[config.mk]
export PLATFORM = asap7
export DESIGN_NAME = chimp_round_ctrl
export DESIGN_NICKNAME = d
export VERILOG_FILES = /design/src/rtl/chimp_round_ctrl.sv
export SDC_FILE = /design/constraint.sdc
export NUM_CORES = 1
export LEC_CHECK = 0
export BUFFER_PORTS_ARGS = -buffer_cell BUFx2_ASAP7_75t_R
export CORE_ASPECT_RATIO = 0.8
export CORE_MARGIN = 1
export CORE_UTILIZATION = 27
export CORNER = TC
export CTS_CLUSTER_DIAMETER = 30
export DETAILED_ROUTE_END_ITERATION = 10
export GPL_ROUTABILITY_DRIVEN = 0
export PLACE_DENSITY = 0.4
export RECOVER_POWER = 100
export SKIP_LAST_GASP = 1
export SLEW_MARGIN = 20
export SYNTH_ARGS = -nofsm -noshare
export SYNTH_HDL_FRONTEND = slang
export SYNTH_SLANG_ARGS = --single-unit
[constraint.sdc]
# times in ps, capacitances in fF
create_clock -name clk -period 570 [get_ports clk]
set_clock_uncertainty 15 [all_clocks]
set_input_delay 57 -clock clk [delete_from_list [all_inputs] [get_ports clk]]
set_output_delay 57 -clock clk [all_outputs]
set_load 10 [all_outputs]
[src/rtl/chimp_round_ctrl.sv]
// Round/level sequencer for the chimp memory test: clears and loads the board, runs the
// show/play phases, scores each round and tracks level, strikes and game over.
module chimp_round_ctrl #(
    parameter int START_LEVEL   = 4,
    parameter int MAX_LEVEL     = 31,
    parameter int MAX_STRIKES   = 3,
    parameter int RESULT_CYCLES = 50000000
) (
    input  logic       clk,
    input  logic       iResetn,
    input  logic       iStart,
    input  logic       iAbort,
    input  logic       iDoneLoad,
    input  logic       iChoseCorrect,
    input  logic       iChoseWrong,
    output logic       oResetBoard,
    output logic       oLoadEnable,
    output logic [4:0] oNumToLoad,
    output logic       oShowEnable,
    output logic [4:0] oNumToChoose,
    output logic [4:0] oLevel,
    output logic [1:0] oStrikes,
    output logic       oRoundPass,
    output logic       oGameOver,
    output logic       oGameWon,
    output logic [2:0] oDbgState
);
    localparam int            CW        = (RESULT_CYCLES > 1) ? $clog2(RESULT_CYCLES) : 1;
    localparam logic [CW-1:0] CNT_LAST  = CW'(RESULT_CYCLES - 1);
    localparam logic [4:0]    LVL_START = 5'(START_LEVEL);
    localparam logic [4:0]    LVL_MAX   = 5'(MAX_LEVEL);
    localparam logic [1:0]    STK_MAX   = 2'(MAX_STRIKES);

    typedef enum logic [2:0] {
        S_IDLE   = 3'd0,
        S_CLEAR  = 3'd1,
        S_LOAD   = 3'd2,
        S_SHOW   = 3'd3,
        S_PLAY   = 3'd4,
        S_RESULT = 3'd5,
        S_OVER   = 3'd6
    } state_t;

    state_t        state_q, state_d;
    logic [CW-1:0] cnt_q, cnt_d;
    logic          pass_q, pass_d;
    logic          reset_board_q, reset_board_d;
    logic          load_en_q, load_en_d;
    logic [4:0]    num_load_q, num_load_d;
    logic          show_q, show_d;
    logic [4:0]    num_choose_q, num_choose_d;
    logic [4:0]    level_q, level_d;
    logic [1:0]    strikes_q, strikes_d;
    logic          round_pass_q, round_pass_d;
    logic          over_q, over_d;
    logic          won_q, won_d;
    logic [1:0]    strikes_inc;

    // Load handshake: oLoadEnable stays high while oNumToLoad is pending; each iDoneLoad
    // seen in LOAD acknowledges exactly one number and advances to the next one.
    always_comb begin
        state_d      = state_q;
        cnt_d        = cnt_q;
        pass_d       = pass_q;
        num_load_d   = num_load_q;
        num_choose_d = num_choose_q;
        level_d      = level_q;
        strikes_d    = strikes_q;
        won_d        = won_q;
        round_pass_d = 1'b0;
        strikes_inc  = strikes_q + 2'd1;

        if (iAbort) begin
            state_d      = S_IDLE;
            cnt_d        = '0;
            pass_d       = 1'b0;
            num_load_d   = '0;
            num_choose_d = '0;
            level_d      = LVL_START;
            strikes_d    = '0;
            won_d        = 1'b0;
        end else begin
            case (state_q)
                S_IDLE, S_OVER: begin
                    if (iStart) begin
                        state_d   = S_CLEAR;
                        level_d   = LVL_START;
                        strikes_d = '0;
                        won_d     = 1'b0;
                    end
                end
                S_CLEAR: begin
                    state_d    = S_LOAD;
                    num_load_d = 5'd1;
                end
                S_LOAD: begin
                    if (iDoneLoad) begin
                        if (num_load_q == level_q) begin
                            state_d      = S_SHOW;
                            num_choose_d = 5'd1;
                        end else begin
                            num_load_d = num_load_q + 5'd1;
                        end
                    end
                end
                S_SHOW, S_PLAY: begin
                    // A simultaneous correct and wrong pulse counts as wrong.
                    if (iChoseWrong) begin
                        state_d = S_RESULT;
                        pass_d  = 1'b0;
                        cnt_d   = '0;
                    end else if (iChoseCorrect) begin
                        if (num_choose_q == level_q) begin
                            state_d = S_RESULT;
                            pass_d  = 1'b1;
                            cnt_d   = '0;
                        end else begin
                            state_d      = S_PLAY;
                            num_choose_d = num_choose_q + 5'd1;
                        end
                    end
                end
                S_RESULT: begin
                    if (cnt_q == CNT_LAST) begin
                        cnt_d = '0;
                        if (pass_q) begin
                            round_pass_d = 1'b1;
                            if (level_q == LVL_MAX) begin
                                state_d = S_OVER;
                                won_d   = 1'b1;
                            end else begin
                                state_d = S_CLEAR;
                                level_d = level_q + 5'd1;
                            end
                        end else begin
                            strikes_d = strikes_inc;
                            state_d   = (strikes_inc == STK_MAX) ? S_OVER : S_CLEAR;
                        end
                    end else begin
                        cnt_d = cnt_q + 1'b1;
                    end
                end
                default: state_d = S_IDLE;
            endcase
        end

        // Output flags are derived from the next state so they are registered alongside it.
        reset_board_d = iAbort || (state_d == S_CLEAR);
        load_en_d     = (state_d == S_LOAD);
        show_d        = (state_d == S_SHOW) || (state_d == S_RESULT) || (state_d == S_OVER);
        over_d        = (state_d == S_OVER);
    end

    always_ff @(posedge clk or negedge iResetn) begin
        if (!iResetn) begin
            state_q       <= S_IDLE;
            cnt_q         <= '0;
            pass_q        <= 1'b0;
            reset_board_q <= 1'b0;
            load_en_q     <= 1'b0;
            num_load_q    <= '0;
            show_q        <= 1'b0;
            num_choose_q  <= '0;
            level_q       <= LVL_START;
            strikes_q     <= '0;
            round_pass_q  <= 1'b0;
            over_q        <= 1'b0;
            won_q         <= 1'b0;
        end else begin
            state_q       <= state_d;
            cnt_q         <= cnt_d;
            pass_q        <= pass_d;
            reset_board_q <= reset_board_d;
            load_en_q     <= load_en_d;
            num_load_q    <= num_load_d;
            show_q        <= show_d;
            num_choose_q  <= num_choose_d;
            level_q       <= level_d;
            strikes_q     <= strikes_d;
            round_pass_q  <= round_pass_d;
            over_q        <= over_d;
            won_q         <= won_d;
        end
    end

    assign oResetBoard  = reset_board_q;
    assign oLoadEnable  = load_en_q;
    assign oNumToLoad   = num_load_q;
    assign oShowEnable  = show_q;
    assign oNumToChoose = num_choose_q;
    assign oLevel       = level_q;
    assign oStrikes     = strikes_q;
    assign oRoundPass   = round_pass_q;
    assign oGameOver    = over_q;
    assign oGameWon     = won_q;
    assign oDbgState    = state_q;

endmodule

[asap7_excerpts/config.mk]
# Excerpt of asap7/config.mk
# A value set with ?= is a default, which the design's own settings replace.
export DONT_USE_CELLS          = *x1p*_ASAP7* *xp*_ASAP7*
export DONT_USE_CELLS          += SDF* ICG*
export MIN_ROUTING_LAYER       ?= M2
export MIN_CLK_ROUTING_LAYER   ?= M4
export MAX_ROUTING_LAYER       ?= M7
[asap7_excerpts/tech.lef]
# Excerpt of asap7/lef/asap7_tech_1x_201209.lef
LAYER M1
  TYPE ROUTING ;
  DIRECTION VERTICAL ;
  PITCH 0.036 ;
  WIDTH 0.018 ;
END M1
LAYER M2
  TYPE ROUTING ;
  DIRECTION HORIZONTAL ;
  WIDTH 0.018 ;
  PITCH 0.045 0.036 ;
END M2
LAYER M3
  TYPE ROUTING ;
  DIRECTION VERTICAL ;
  PITCH 0.036 ;
  WIDTH 0.018 ;
END M3
LAYER M4
  TYPE ROUTING ;
  DIRECTION HORIZONTAL ;
  PITCH 0.048 ;
  WIDTH 0.024 ;
END M4
LAYER M5
  TYPE ROUTING ;
  DIRECTION VERTICAL ;
  PITCH 0.048 ;
  WIDTH 0.024 ;
END M5
LAYER M6
  TYPE ROUTING ;
  DIRECTION HORIZONTAL ;
  PITCH 0.064 ;
  WIDTH 0.032 ;
END M6
LAYER M7
  TYPE ROUTING ;
  DIRECTION VERTICAL ;
  PITCH 0.064 ;
  WIDTH 0.032 ;
  TYPE ROUTING ;
  DIRECTION VERTICAL ;
END M7
# Excerpt of asap7/lef/asap7sc7p5t_28_R_1x_220121a.lef
SITE asap7sc7p5t
  CLASS CORE ;
  SIZE 0.054 BY 0.270 ;
END asap7sc7p5t
[asap7_excerpts/setRC.tcl]
# Excerpt of asap7/setRC.tcl
# Resistance in kohm and capacitance in fF, per um of wire. Final timing uses extracted values instead.
set_layer_rc -layer M2 -resistance 4.62311E-02 -capacitance 1.84542E-01
set_layer_rc -layer M3 -resistance 3.63251E-02 -capacitance 1.53955E-01
set_layer_rc -layer M4 -resistance 2.03083E-02 -capacitance 1.89434E-01
set_layer_rc -layer M5 -resistance 1.93005E-02 -capacitance 1.71593E-01
set_layer_rc -layer M6 -resistance 1.18619E-02 -capacitance 1.76146E-01
set_layer_rc -layer M7 -resistance 1.25311E-02 -capacitance 1.47030E-01
set_wire_rc -signal -resistance 3.23151E-02 -capacitance 1.73323E-01
set_wire_rc -clock -resistance 5.13971E-02 -capacitance 1.44549E-01
[asap7_excerpts/cells.lib]
/* An excerpt, not the whole library; the values are those that the flow read. Cells: for some kinds
   of gate, the type with the most total area after synthesis of the first run. It also covers part
   of the worst setup path after synthesis of the first run. Some of that path's arcs have their
   delay table, with only the index points near the path's slews and loads. Of an arc's conditions,
   only those that set its delay on the path are kept. All files have the units and conditions of
   the first. Other cells, attributes and tables are omitted. */
/* asap7/lib/NLDM/asap7sc7p5t_AO_RVT_TT_nldm_211120.lib.gz */
library (asap7sc7p5t_AO_RVT_TT_nldm_211120) {
  delay_model : table_lookup;
  capacitive_load_unit (1,ff);
  leakage_power_unit : "1pW";
  time_unit : "1ps";
  voltage_unit : "1V";
  nom_temperature : 25;
  nom_voltage : 0.7;
  operating_conditions (PVT_0P7V_25C) {
    process : 1;
    temperature : 25;
    voltage : 0.7;
  }
  lu_table_template (delay_template_7x7_x1) {
    variable_1 : input_net_transition;
    variable_2 : total_output_net_capacitance;
  }
  cell (AO21x1_ASAP7_75t_R) {
    area : 0.08748;
    pin (Y) {
      direction : output;
      function : "(A1 * A2) + (B)";
      max_capacitance : 46.08;
      timing () {
        related_pin : "A1";
        timing_sense : positive_unate;
        timing_type : combinational;
        cell_fall (delay_template_7x7_x1) {
          index_1 ("20, 40");
          index_2 ("0.72, 1.44");
          values ( \
            "24.4273, 27.4572", \
            "29.9196, 33.0527" \
          );
        }
      }
    }
    pin (A1) {
      direction : input;
      capacitance : 0.556025;
      rise_capacitance : 0.556025;
      fall_capacitance : 0.547479;
    }
    pin (A2) {
      direction : input;
      capacitance : 0.57002;
      rise_capacitance : 0.57002;
      fall_capacitance : 0.56961;
    }
    pin (B) {
      direction : input;
      capacitance : 0.570737;
      rise_capacitance : 0.56451;
      fall_capacitance : 0.570737;
    }
  }
}
/* asap7/lib/NLDM/asap7sc7p5t_INVBUF_RVT_TT_nldm_220122.lib.gz */
library (asap7sc7p5t_INVBUF_RVT_TT_nldm_211120) {
  lu_table_template (delay_template_7x7_x1) {
    variable_1 : input_net_transition;
    variable_2 : total_output_net_capacitance;
  }
  cell (BUFx2_ASAP7_75t_R) {
    area : 0.0729;
    pin (Y) {
      direction : output;
      function : "A";
      max_capacitance : 92.16;
      timing () {
        related_pin : "A";
        timing_sense : positive_unate;
        timing_type : combinational;
        cell_fall (delay_template_7x7_x1) {
          index_1 ("5, 10");
          index_2 ("2.88, 5.76");
          values ( \
            "21.5177, 26.7805", \
            "23.2247, 28.4881" \
          );
        }
      }
    }
    pin (A) {
      direction : input;
      capacitance : 0.534279;
      rise_capacitance : 0.534279;
      fall_capacitance : 0.53423;
    }
  }
}
/* asap7/lib/NLDM/asap7sc7p5t_OA_RVT_TT_nldm_211120.lib.gz */
library (asap7sc7p5t_OA_RVT_TT_nldm_211120) {
  lu_table_template (delay_template_7x7_x1) {
    variable_1 : input_net_transition;
    variable_2 : total_output_net_capacitance;
  }
  cell (OA211x2_ASAP7_75t_R) {
    area : 0.11664;
    pin (Y) {
      direction : output;
      function : "(A1 * B * C) + (A2 * B * C)";
      max_capacitance : 92.16;
      timing () {
        related_pin : "C";
        timing_sense : positive_unate;
        timing_type : combinational;
        when : "(A1 * A2 * B)";
        cell_fall (delay_template_7x7_x1) {
          index_1 ("10, 20");
          index_2 ("1.44, 2.88, 5.76");
          values ( \
            "38.6479, 42.7264, 49.1665", \
            "42.104, 46.1781, 52.5883" \
          );
        }
      }
    }
    pin (A1) {
      direction : input;
      capacitance : 0.488092;
      rise_capacitance : 0.483123;
      fall_capacitance : 0.488092;
    }
    pin (A2) {
      direction : input;
      capacitance : 0.516908;
      rise_capacitance : 0.516651;
      fall_capacitance : 0.516908;
    }
    pin (B) {
      direction : input;
      capacitance : 0.393812;
      rise_capacitance : 0.393812;
      fall_capacitance : 0.387549;
    }
    pin (C) {
      direction : input;
      capacitance : 0.404454;
      rise_capacitance : 0.404454;
      fall_capacitance : 0.395856;
    }
  }
  cell (OAI21x1_ASAP7_75t_R) {
    area : 0.11664;
    leakage_power () {
      value : 140.085;
    }
    pin (Y) {
      direction : output;
      function : "(!A1 * !A2) + (!B)";
      max_capacitance : 46.08;
    }
    pin (A1) {
      direction : input;
      capacitance : 1.1124;
      rise_capacitance : 1.1124;
      fall_capacitance : 1.09705;
    }
    pin (A2) {
      direction : input;
      capacitance : 0.952497;
      rise_capacitance : 0.952497;
      fall_capacitance : 0.952422;
    }
    pin (B) {
      direction : input;
      capacitance : 1.25069;
      rise_capacitance : 1.24855;
      fall_capacitance : 1.25069;
    }
  }
}
/* asap7/lib/NLDM/asap7sc7p5t_SEQ_RVT_TT_nldm_220123.lib */
library (asap7sc7p5t_SEQ_RVT_TT_nldm_220123) {
  lu_table_template (delay_template_7x7) {
    variable_1 : input_net_transition;
    variable_2 : total_output_net_capacitance;
  }
  cell (DFFASRHQNx1_ASAP7_75t_R) {
    area : 0.37908;
    leakage_power () {
      value : 288.555;
    }
    pin (QN) {
      direction : output;
      function : "IQN";
      max_capacitance : 46.08;
      timing () {
        related_pin : "CLK";
        timing_sense : non_unate;
        timing_type : rising_edge;
        cell_rise (delay_template_7x7) {
          index_1 ("5, 10");
          index_2 ("2.88, 5.76, 11.52");
          values ( \
            "65.0016, 79.1087, 103.387", \
            "66.7304, 80.8384, 105.117" \
          );
        }
      }
    }
    pin (CLK) {
      direction : input;
      capacitance : 0.462899;
      rise_capacitance : 0.462899;
      fall_capacitance : 0.461096;
    }
    pin (D) {
      direction : input;
      capacitance : 0.561679;
      rise_capacitance : 0.561679;
      fall_capacitance : 0.558755;
    }
    pin (RESETN) {
      direction : input;
      capacitance : 0.73979;
      rise_capacitance : 0.73979;
      fall_capacitance : 0.737324;
    }
    pin (SETN) {
      direction : input;
      capacitance : 1.07945;
      rise_capacitance : 1.07724;
      fall_capacitance : 1.07945;
    }
    ff (IQN,IQNN) {
      clear : "!SETN";
      clocked_on : "CLK";
      next_state : "!D";
      preset : "!RESETN";
    }
  }
}
/* asap7/lib/NLDM/asap7sc7p5t_SIMPLE_RVT_TT_nldm_211120.lib.gz */
library (asap7sc7p5t_SIMPLE_RVT_TT_nldm_211120) {
  cell (OR3x1_ASAP7_75t_R) {
    area : 0.08748;
    leakage_power () {
      value : 98.7865;
    }
    pin (Y) {
      direction : output;
      function : "(A) + (B) + (C)";
      max_capacitance : 46.08;
    }
    pin (A) {
      direction : input;
      capacitance : 0.591509;
      rise_capacitance : 0.591509;
      fall_capacitance : 0.589412;
    }
    pin (B) {
      direction : input;
      capacitance : 0.553062;
      rise_capacitance : 0.541743;
      fall_capacitance : 0.553062;
    }
    pin (C) {
      direction : input;
      capacitance : 0.553348;
      rise_capacitance : 0.540973;
      fall_capacitance : 0.553348;
    }
  }
}
## Use of the excerpt's cells after synthesis of the first run

Cells by type:

| cell | count | area of all instances (sq um) |
|---|---|---|
| DFFASRHQNx1 | 53 | 20.091 |
| OR3x1 | 45 | 3.937 |
| OAI21x1 | 23 | 2.683 |
| AO21x1 | 23 | 2.012 |
| OA211x2 | 10 | 1.166 |
| BUFx2 | 15 | 1.094 |
| types not in the excerpt (36) | 215 | 21.228 |
| all cells | 384 | 52.211 |

## Worst setup path after synthesis of the first run, arc by arc

OpenSTA, ideal clock, no wires.

- Path type: register -> register
- Clock arrival at the launching flip-flop: 0.0 ps

Arcs:

| cell | arc | transitions | slew at the input (ps) | output load (fF) | arc delay (ps) | arrival at the output (ps) |
|---|---|---|---|---|---|---|
| DFFASRHQNx1 | CLK -> QN | rise -> rise | 0.0 | 4.11 | 69.3 | 69.3 |
| INVx1 | A -> Y | rise -> fall | 49.5 | 12.49 | 60.2 | 129.5 |
| AO221x1 | B1 -> Y | fall -> fall | 88.4 | 0.57 | 44.9 | 174.4 |
| OR4x2 | D -> Y | fall -> fall | 13.0 | 2.77 | 51.4 | 225.8 |
| AO21x1 | A2 -> Y | fall -> fall | 22.2 | 0.53 | 23.1 | 248.9 |
| BUFx2 | A -> Y | fall -> fall | 8.8 | 5.55 | 27.7 | 276.6 |
| AO21x1 | A1 -> Y | fall -> fall | 22.9 | 1.16 | 27.1 | 303.7 |
| BUFx3 | A -> Y | fall -> fall | 13.0 | 5.54 | 25.1 | 328.9 |
| OA211x2 | C -> Y | fall -> fall | 17.0 | 0.56 | 38.6 | 367.4 |

- Data arrival time: 367.4 ps
- Data required time: 546.5 ps
- Setup slack: 179.0 ps

==> results of run 1 <==
[cell families after synthesis]
logic type	Yosys count	synth area share
compound gates	100	0.2402
simple gates	145	0.2600
flops	53	0.3848
fa+ha+maj	1	0.002513
other cells	1	0.0008378
buf+inv	72	0.07484
xor+xnor	12	0.03686
[repair_timing]
item | 4_1_cts | 5_1_grt
resized for setup | 0 | 0
hold buffers | 1 | 0
hold endpoints to repair | 4 | 0
endpoints found under the setup margin | 0 | 0
[report_power, final]
part	switching, uW	internal, uW
Sequential	4.38	66.5
Clock	36.0	35.0
Combinational	31.4	15.3
Total	71.8	117
[final timing paths]
check                             endpoint  slack [ps]  depth (start not counted)
max                              cnt_q[14]         122                          6
min                        oNumToChoose[4]           9                          2
max reg2reg                      cnt_q[14]         122                          6
min reg2reg                       oGameWon          44                          1
max in group asynchronous         cnt_q[6]         411                          3
min in group clk               oResetBoard          18                          2
[worst max-delay path, stage by stage, from the launching register on]
cell and delay, ps:
DFFASRHQNx1 93, INVx1 44, OR3x1 53, AND2x2 33
AO21x1 46, AO21x1 79, OA211x2 72
[final cells by class]
| cell class | instances | area [um2] |
|---|---|---|
| Multi-Input combinational cell | 258 | 28.14 |
| Tie cell | 53 | 2.318 |
| Inverter | 52 | 2.274 |
| Clock buffer | 8 | 1.064 |
| Sequential cell | 53 | 20.09 |
| Tap cell | 90 | 2.624 |
| Fill cell | 920 | 129.2 |
| Timing Repair Buffer | 35 | 2.552 |
[stage by stage]
| step | utilization | worst slack [ps] | instances | area [um2] |
|---|---|---|---|---|
| 3_3_place_gp | 0.3082 | 150.9 | 540 | 58.03 |
| 4_1_cts | 0.3142 | 135.8 | 549 | 59.17 |
| 2_1_floorplan | - | 179.1 | 436 | 54.49 |
| 5_1_grt | 0.3137 | 105.0 | 549 | 59.06 |
| 3_5_place_dp | 0.3082 | 144.6 | 540 | 58.03 |
| 6_report | 0.3137 | 121.5 | 549 | 59.06 |
[routing by layer]
| layer | vias up | track usage | share of wire |
|---|---|---|---|
| M1 | 1462 | - | - |
| M2 | 2249 | 0.1611 | 0.50 |
| M3 | 135 | 0.09283 | 0.42 |
| M4 | 24 | 0.01603 | 0.060 |
| M5 | 0 | 0.01586 | 0.023 |
| M6 | 0 | 0 | 0 |
| M7 | - | 0 | 0 |
[layout by cell type, fill, tap and decap left out, drive strengths merged, types with 12 or more instances in the layout]
| cell type | synthesis | final |
|---|---|---|
| AND3 | 27 | 27 |
| AO21 | 23 | 23 |
| BUF | 20 | 43 |
| DFFASRHQN | 53 | 53 |
| INV | 52 | 52 |
| NOR2 | 14 | 14 |
| OAI21 | 23 | 23 |
| OR3 | 46 | 46 |
| OR4 | 12 | 12 |
| TIEHI | 1 | 53 |
[registers in the layout (all words and copies together), names as in the netlist]
register,flops
cnt_q,26
oLevel,5
oNumToChoose,5
oNumToLoad,5
oDbgState,3
oStrikes,2
oGameOver,1
oGameWon,1
oLoadEnable,1
oResetBoard,1
oRoundPass,1
oShowEnable,1
pass_q,1
[cell usage after synthesis, types with 2 or more instances]
master        n  area (um2)
OA21x2        9      0.9185
INVx2         3      0.1750
AND5x1        4      0.4666
BUFx2        15       1.094
AO21x1       23       2.012
OR2x2        10      0.8748
OA31x2        2      0.4374
NOR3x1        2      0.3208
AOI221x1      4      0.8165
AND3x2        4      0.4082
OR3x1        45       3.937
BUFx3         4      0.3499
AND3x1       23       2.012
NAND2x1       7      0.6124
AOI21x1       7      0.8165
OAI21x1      23       2.683
AO31x2        4      0.9331
OA211x2      10       1.166
AOI211x1      2      0.3499
XOR2x2       10       1.604
NOR2x1       14       1.225
AND4x1        6      0.6124
AO32x1        2      0.2333
AO221x1       4      0.5832
OR4x2         3      0.3499
AOI22x1       2      0.2916
OR5x1         5      0.5832
XNOR2x2       2      0.3208
AO211x2       2      0.4666
DFFASRHQNx1  53       20.09
AO22x1        4      0.5249
AND2x2       10      0.8748
INVx1        49       2.143
OR4x1         9      0.9185
==> flow_summary.toml, run 1 <==
[synthesis]
yosys.cell_types.count = 42
ys.flop_type = "DFFASRHQNx1"
async_flop_share = 1.000
synth.cell_area_um2 = 52.21
synth-seq-area-share = 0.3848
synth-seq-cells = 53
netlist_instances = 384
yosys_warnings = 1
avgSynthCellArea_um2 = 0.1360

[route]
wl_m4_um = 72
wl_um = 1206
drc = 0
via_count = 3870
via_per_inst = 7.049
avgRoutedWirePerCell_um = 2.197
drtIter0Drc = 100
route.m3.wl_um = 501
drtPass1Iterations = 4
final_antenna_net_count = 0
routedLengthm2_um = 604

[finish]
num_antenna_cells = 0
drive_above_1_share = 0.2418
syn2layout_area_growth_pct = 13.12
nets = 465

[worst_setup_path]
cp_max_fo = 20
critPathRequiredTime_ps = 610
path_class = "reg2reg"
crit_arrival_ps = 488
startpoint_type = "flop"
startpoint = "oDbgState[0]"
r2r-start = "oDbgState[0]"
cp-end-kind = "flop"

[placed_design]
hpwl_um = 901.6
port_buffers = 32

[clock_tree]
cts-buffers-inserted = 5
path_clk_slew_ps = 31
htreeDepth = 2
clkLatencyLatePin_ps = 62
cts-root-buf = "BUFx4"
cts.path.max_buffers = 2
cts_setup_buffers = 0
cts.sinks = 53
cts_tree = "built"

[sta]
final.period_utilization = 0.7868
fmax_mhz = 2230
rsz0062_at_grt = "false"
tightest_slew_ps = 146.7
slew_viol_final = 0
tns_ps = 0
slew_headroom = 0.5415
min_period_ps = 448.5
setup-violations-final = 0
whs_ps = 9.282
hold_viol_final = 0

[power]
p_per_area_mw_per_mm2 = 3195
p_leak_uw = 0.04199
total_power_uw = 188.7
ir_drop_v = 0.0009804

[floorplan]
die_w_um = 17.55
die_h_um = 14.44
start_util = 0.2773
ioPinCount = 33
core.rowCount = 45
dieArea_um2 = 253.3
core-area_um2 = 188.3

[global_route]
grt_pass1_vias = 3371
grt_max_degree = 29
grt_use_total = 0.05780
grt_pass1_wl_um = 1842
grt_overflow = 0

[worst_hold_path]
min_path_type = "in2async"

[flow_run]
drv_cap = 0

[status]
outcome = "complete, no violations"
Note: power is estimated with default switching activity, not from simulation.
==> run 2: changes to the inputs <==
- PLACE_DENSITY: 0.4 -> 0.42
- clock period: 570 -> 370 ps (I/O delays scaled with it)
==> flow_summary.toml, run 2 (synthesis results as in run 1) <==
[global_route]
grt_use_total = 0.05880
grt_pass1_vias = 3536
grt_max_degree = 37
grt_pass1_wl_um = 1865
grt_overflow = 0

[worst_setup_path]
startpoint_type = "flop"
r2r-start = "cnt_q[2]"
crit_chain = "OR5x1 > OR3x2 > OR5x1 > AO221x2 > XOR2x2 > AND2x2"
crit_arrival_ps = 392
startpoint = "cnt_q[2]"
cp-endpoint = "cnt_q[18]"
critPathRequiredTime_ps = 400
cp-end-kind = "flop"
path_common_cell = "OR5x1"
cp_max_fo = 12
rr_worst_depth = 6
path_class = "reg2reg"
critical_path.max_stage_delay_ps = 65
slowest_stage = "DFFASRHQNx1"
r2r-end = "cnt_q[18]"
reg2reg_slack_ps = 8

[route]
via_count = 3995
wl_m4_um = 58
via_per_inst = 6.760
wl_um = 1207
drtIter0Drc = 81
final_antenna_net_count = 0
drtPass1Iterations = 3
drc = 0
routedLengthm2_um = 590
route.m3.wl_um = 532
avgRoutedWirePerCell_um = 2.042

[sta]
tns_ps = 0
setup-violations-final = 0
whs_ps = 0.6975
fmax_mhz = 2766
hold_viol_final = 0
min_period_ps = 361.5
slew_headroom = 0.4804
rsz0062_at_grt = "false"
slew_viol_final = 0
final.period_utilization = 0.9771
tightest_slew_ps = 166.3

[finish]
nets = 507
seqCellArea_um2 = 20.09
fillers = 931
layout.cells.non_filler = 591
largest_reg_flops = 26
syn2layout_area_growth_pct = 19.63
drive_above_1_share = 0.3194
multi_input_area_um2 = 28.17
most-common-layout-cells = "DFFASRHQNx1 (53), TIEHIx1 (53), BUFx2 (50)"
largest-register = "cnt_q"
num_antenna_cells = 0

[clock_tree]
cts.path.max_buffers = 2
clkLatencyLatePin_ps = 62
cts.sinks = 53
cts-root-buf = "BUFx4"
cts_tree = "built"
cts-buffers-inserted = 5
htreeDepth = 2
path_clk_slew_ps = 30

[floorplan]
start_util = 0.2773
ioPinCount = 33
die_w_um = 17.55
core-area_um2 = 188.3
die_h_um = 14.44
core.rowCount = 45
dieArea_um2 = 253.3

[placed_design]
port_buffers = 32
dp_cells = 579
hpwl_um = 949.4

[status]
outcome = "complete, no violations"

[power]
p_leak_uw = 0.04884
ir_drop_v = 0.001702
p_per_area_mw_per_mm2 = 4479

[flow_run]
drv_cap = 0

[worst_hold_path]
min_path_type = "in2async"
## run 2: metal layers
layer / share of wire / vias up / track usage
M7: 0 / - / 0
M6: 0 / 0 / 0
M5: 0.022 / 0 / 0.01506
M4: 0.048 / 25 / 0.01338
M3: 0.44 / 143 / 0.1028
M2: 0.49 / 2281 / 0.1574
M1: - / 1546 / -
## run 2: area by class of cell
cell class / count / area share
Clock buffer: 7 / 0.01214
Clock inverter: 1 / 0.001167
Inverter: 52 / 0.03758
Multi-Input combinational cell: 258 / 0.4510
Sequential cell: 53 / 0.3217
Tap cell: 90 / 0.04202
Tie cell: 53 / 0.03711
Timing Repair Buffer: 77 / 0.09734
## run 2: worst min-delay path by stage
stage	cells past startpoint	slack [ps]	endpoint
3_3_place_gp	1	43	oGameWon
3_5_place_dp	1	43	oGameWon
5_1_grt	2	1	oNumToChoose[4]
6_report	2	0.7	oNumToChoose[4]
4_1_cts	2	2	oNumToChoose[4]
2_1_floorplan	0	-5	oLevel[2]
## run 2: repair_timing
item,4_1_cts,5_1_grt
resized for setup,0,0
hold endpoints to repair,35,0
setup buffers,0,1
setup endpoints to repair,0,3
hold buffers,3,0
## run 2: stage by stage
step           cell area [um2]  power (uW)    util  setup slack, ps
2_1_floorplan            54.54       171.7       -           0.3809
6_report                 62.46       279.8  0.3317            8.480
5_1_grt                  62.46       293.1  0.3317            2.480
3_5_place_dp             61.62       192.4  0.3272            3.322
3_3_place_gp             61.62       192.4  0.3272            5.248
4_1_cts                  62.66       285.9  0.3328           0.7427
## run 2: worst max-delay path: cells and delay by family, from the launching register on
kind	cells	cell delay, ps
AOI/OAI and AO/OA	1	59
xor gates and xnor gates	1	44
DFF	1	65
and+or+nand+nor	4	161
## run 2: power breakdown
part | total (uW) | switching (uW) | internal (uW)
clock | 92.2 | 54.7 | 37.5
combinational | 79.6 | 51.1 | 28.5
sequential | 108 | 5.51 | 103
total | 280 | 111 | 168
==> run 3: changes to the inputs <==
- PLACE_DENSITY: 0.42 -> 0.4
- clock period: 370 -> 433 ps (I/O delays scaled with it)
==> flow_summary.toml, run 3 (synthesis results as in run 1) <==
[power]
p_comb_frac = 0.256
switching_power_uw = 94.84
ir_drop_v = 0.001424
p_leak_uw = 0.04389
clockPowerShare = 0.374
seqPwrFrac = 0.370
switching_share = 0.3790
p_per_area_mw_per_mm2 = 4164
power.internal_uw = 155.3

[sta]
setup-violations-final = 0
fmax_mhz = 2491
slew_viol_final = 0
hold_viol_final = 0
min_period_ps = 401.5
tightest_slew_ps = 116.6
slew_headroom = 0.6358
final.period_utilization = 0.9272
tns_ps = 0
rsz0062_at_grt = "false"

[clock_tree]
cts-buffers-inserted = 5
cts_setup_buffers = 0
cts_resized = 0
cts.hold.buffers_added = 3
cts_tree = "built"
htreeDepth = 2
cts-root-buf = "BUFx4"
cts.path.max_buffers = 2
clkLatencyLatePin_ps = 61
path_clk_slew_ps = 30
cts.sinks = 53

[worst_setup_path]
cp_max_fo = 13
cp-end-kind = "flop"
slowest_stage = "DFFASRHQNx1"
crit_chain = "OR5x1 > OR3x2 > OR5x1 > AO221x2 > XOR2x2 > AND2x2"
critical_path.max_stage_delay_ps = 76
critPathRequiredTime_ps = 463
path_common_cell = "OR5x1"
startpoint_type = "flop"
worst-path-buf-inv = 0
crit_arrival_ps = 432
path_class = "reg2reg"
path_delay_family = "simple AND/OR/NAND/NOR gates"

[global_route]
grt_max_degree = 26
grt_overflow = 0
grt_pass1_vias = 3452
grt_use_total = 0.05881
grt_pass1_wl_um = 1871

[finish]
largest-register = "cnt_q"
num_antenna_cells = 0
nets = 477
largest_reg_flops = 26
syn2layout_area_growth_pct = 15.08
drive_above_1_share = 0.2675
most-common-layout-cells = "DFFASRHQNx1 (53), TIEHIx1 (53), INVx1 (51)"
layout.cells.non_filler = 561

[status]
outcome = "complete, no violations"

[route]
via_count = 3914
drc = 0
drtPass1Iterations = 4
wl_um = 1212
avgRoutedWirePerCell_um = 2.160
via_per_inst = 6.977
final_antenna_net_count = 0
drtIter0Drc = 132

[floorplan]
ioPinCount = 33
core-area_um2 = 188.3
die_w_um = 17.55
dieArea_um2 = 253.3
start_util = 0.2773
core.rowCount = 45
die_h_um = 14.44

[worst_hold_path]
min_path_type = "in2reg"

[placed_design]
dp_cells = 550
hpwl_um = 898.5
port_buffers = 32

[flow_run]
drv_cap = 0
## run 3: cell count changes in the layout (fill, tap and decap cells not counted), sizes merged
cell,change
BUF,-29
INV,-1
## run 3: power groups by stage
stage / Sequential, uW / Combinational, uW / Clock (uW)
after floorplan: 93.7 / 52.7 / 0
after global placement: 95.7 / 64.2 / 0
after detailed placement: 95.6 / 64.2 / 0
after CTS: 92.7 / 64.8 / 96.7
after global routing: 93.0 / 67.4 / 101
final: 92.6 / 63.9 / 93.6
## run 3: per-layer routing
metal | wire, um | vias up | part of all wire | track usage
M7 | 0 | - | 0 | 0
M6 | 0 | 0 | 0 | 0
M5 | 27 | 0 | 0.022 | 0.01586
M4 | 74 | 23 | 0.061 | 0.01525
M3 | 509 | 175 | 0.42 | 0.09604
M2 | 599 | 2230 | 0.49 | 0.1632
M1 | - | 1486 | - | -
## run 3: layout make-up
type                    instances  area [um2]
fillers                       953       128.2
multi-input cells             258       28.17
flip-flops and latches         53       20.09
repair buffers                 47       3.528
well taps                      90       2.624
tie cells                      53       2.318
inverters                      52       2.289
clock buffers                   8       1.064
## run 3: worst paths after layout
kind / start / endpoint / slack (ps) / cells past startpoint
setup reg to reg: cnt_q[3] / cnt_q[18] / 32 / 6
max in group asynchronous: iResetn / cnt_q[0] / 283 / 4
hold reg to reg: oGameWon / oGameWon / 43 / 1
setup / recovery: cnt_q[3] / cnt_q[18] / 32 / 6
hold / removal: iAbort / oResetBoard / 4 / 2
min in group asynchronous: iResetn / oLevel[0] / 8 / 3
## run 3: metrics by stage
step	utilization	hold WS, ps	power, uW	area [um2]	worst slack [ps]
after floorplan	-	1.632	146.4	54.49	42.05
after global placement	0.3128	43.25	159.9	58.90	40.31
after detailed placement	0.3128	44.05	159.8	58.90	37.25
after CTS	0.3196	3.439	254.2	60.19	32.43
after global routing	0.3191	2.908	261.4	60.08	22.18
final	0.3191	3.946	250.2	60.08	31.52
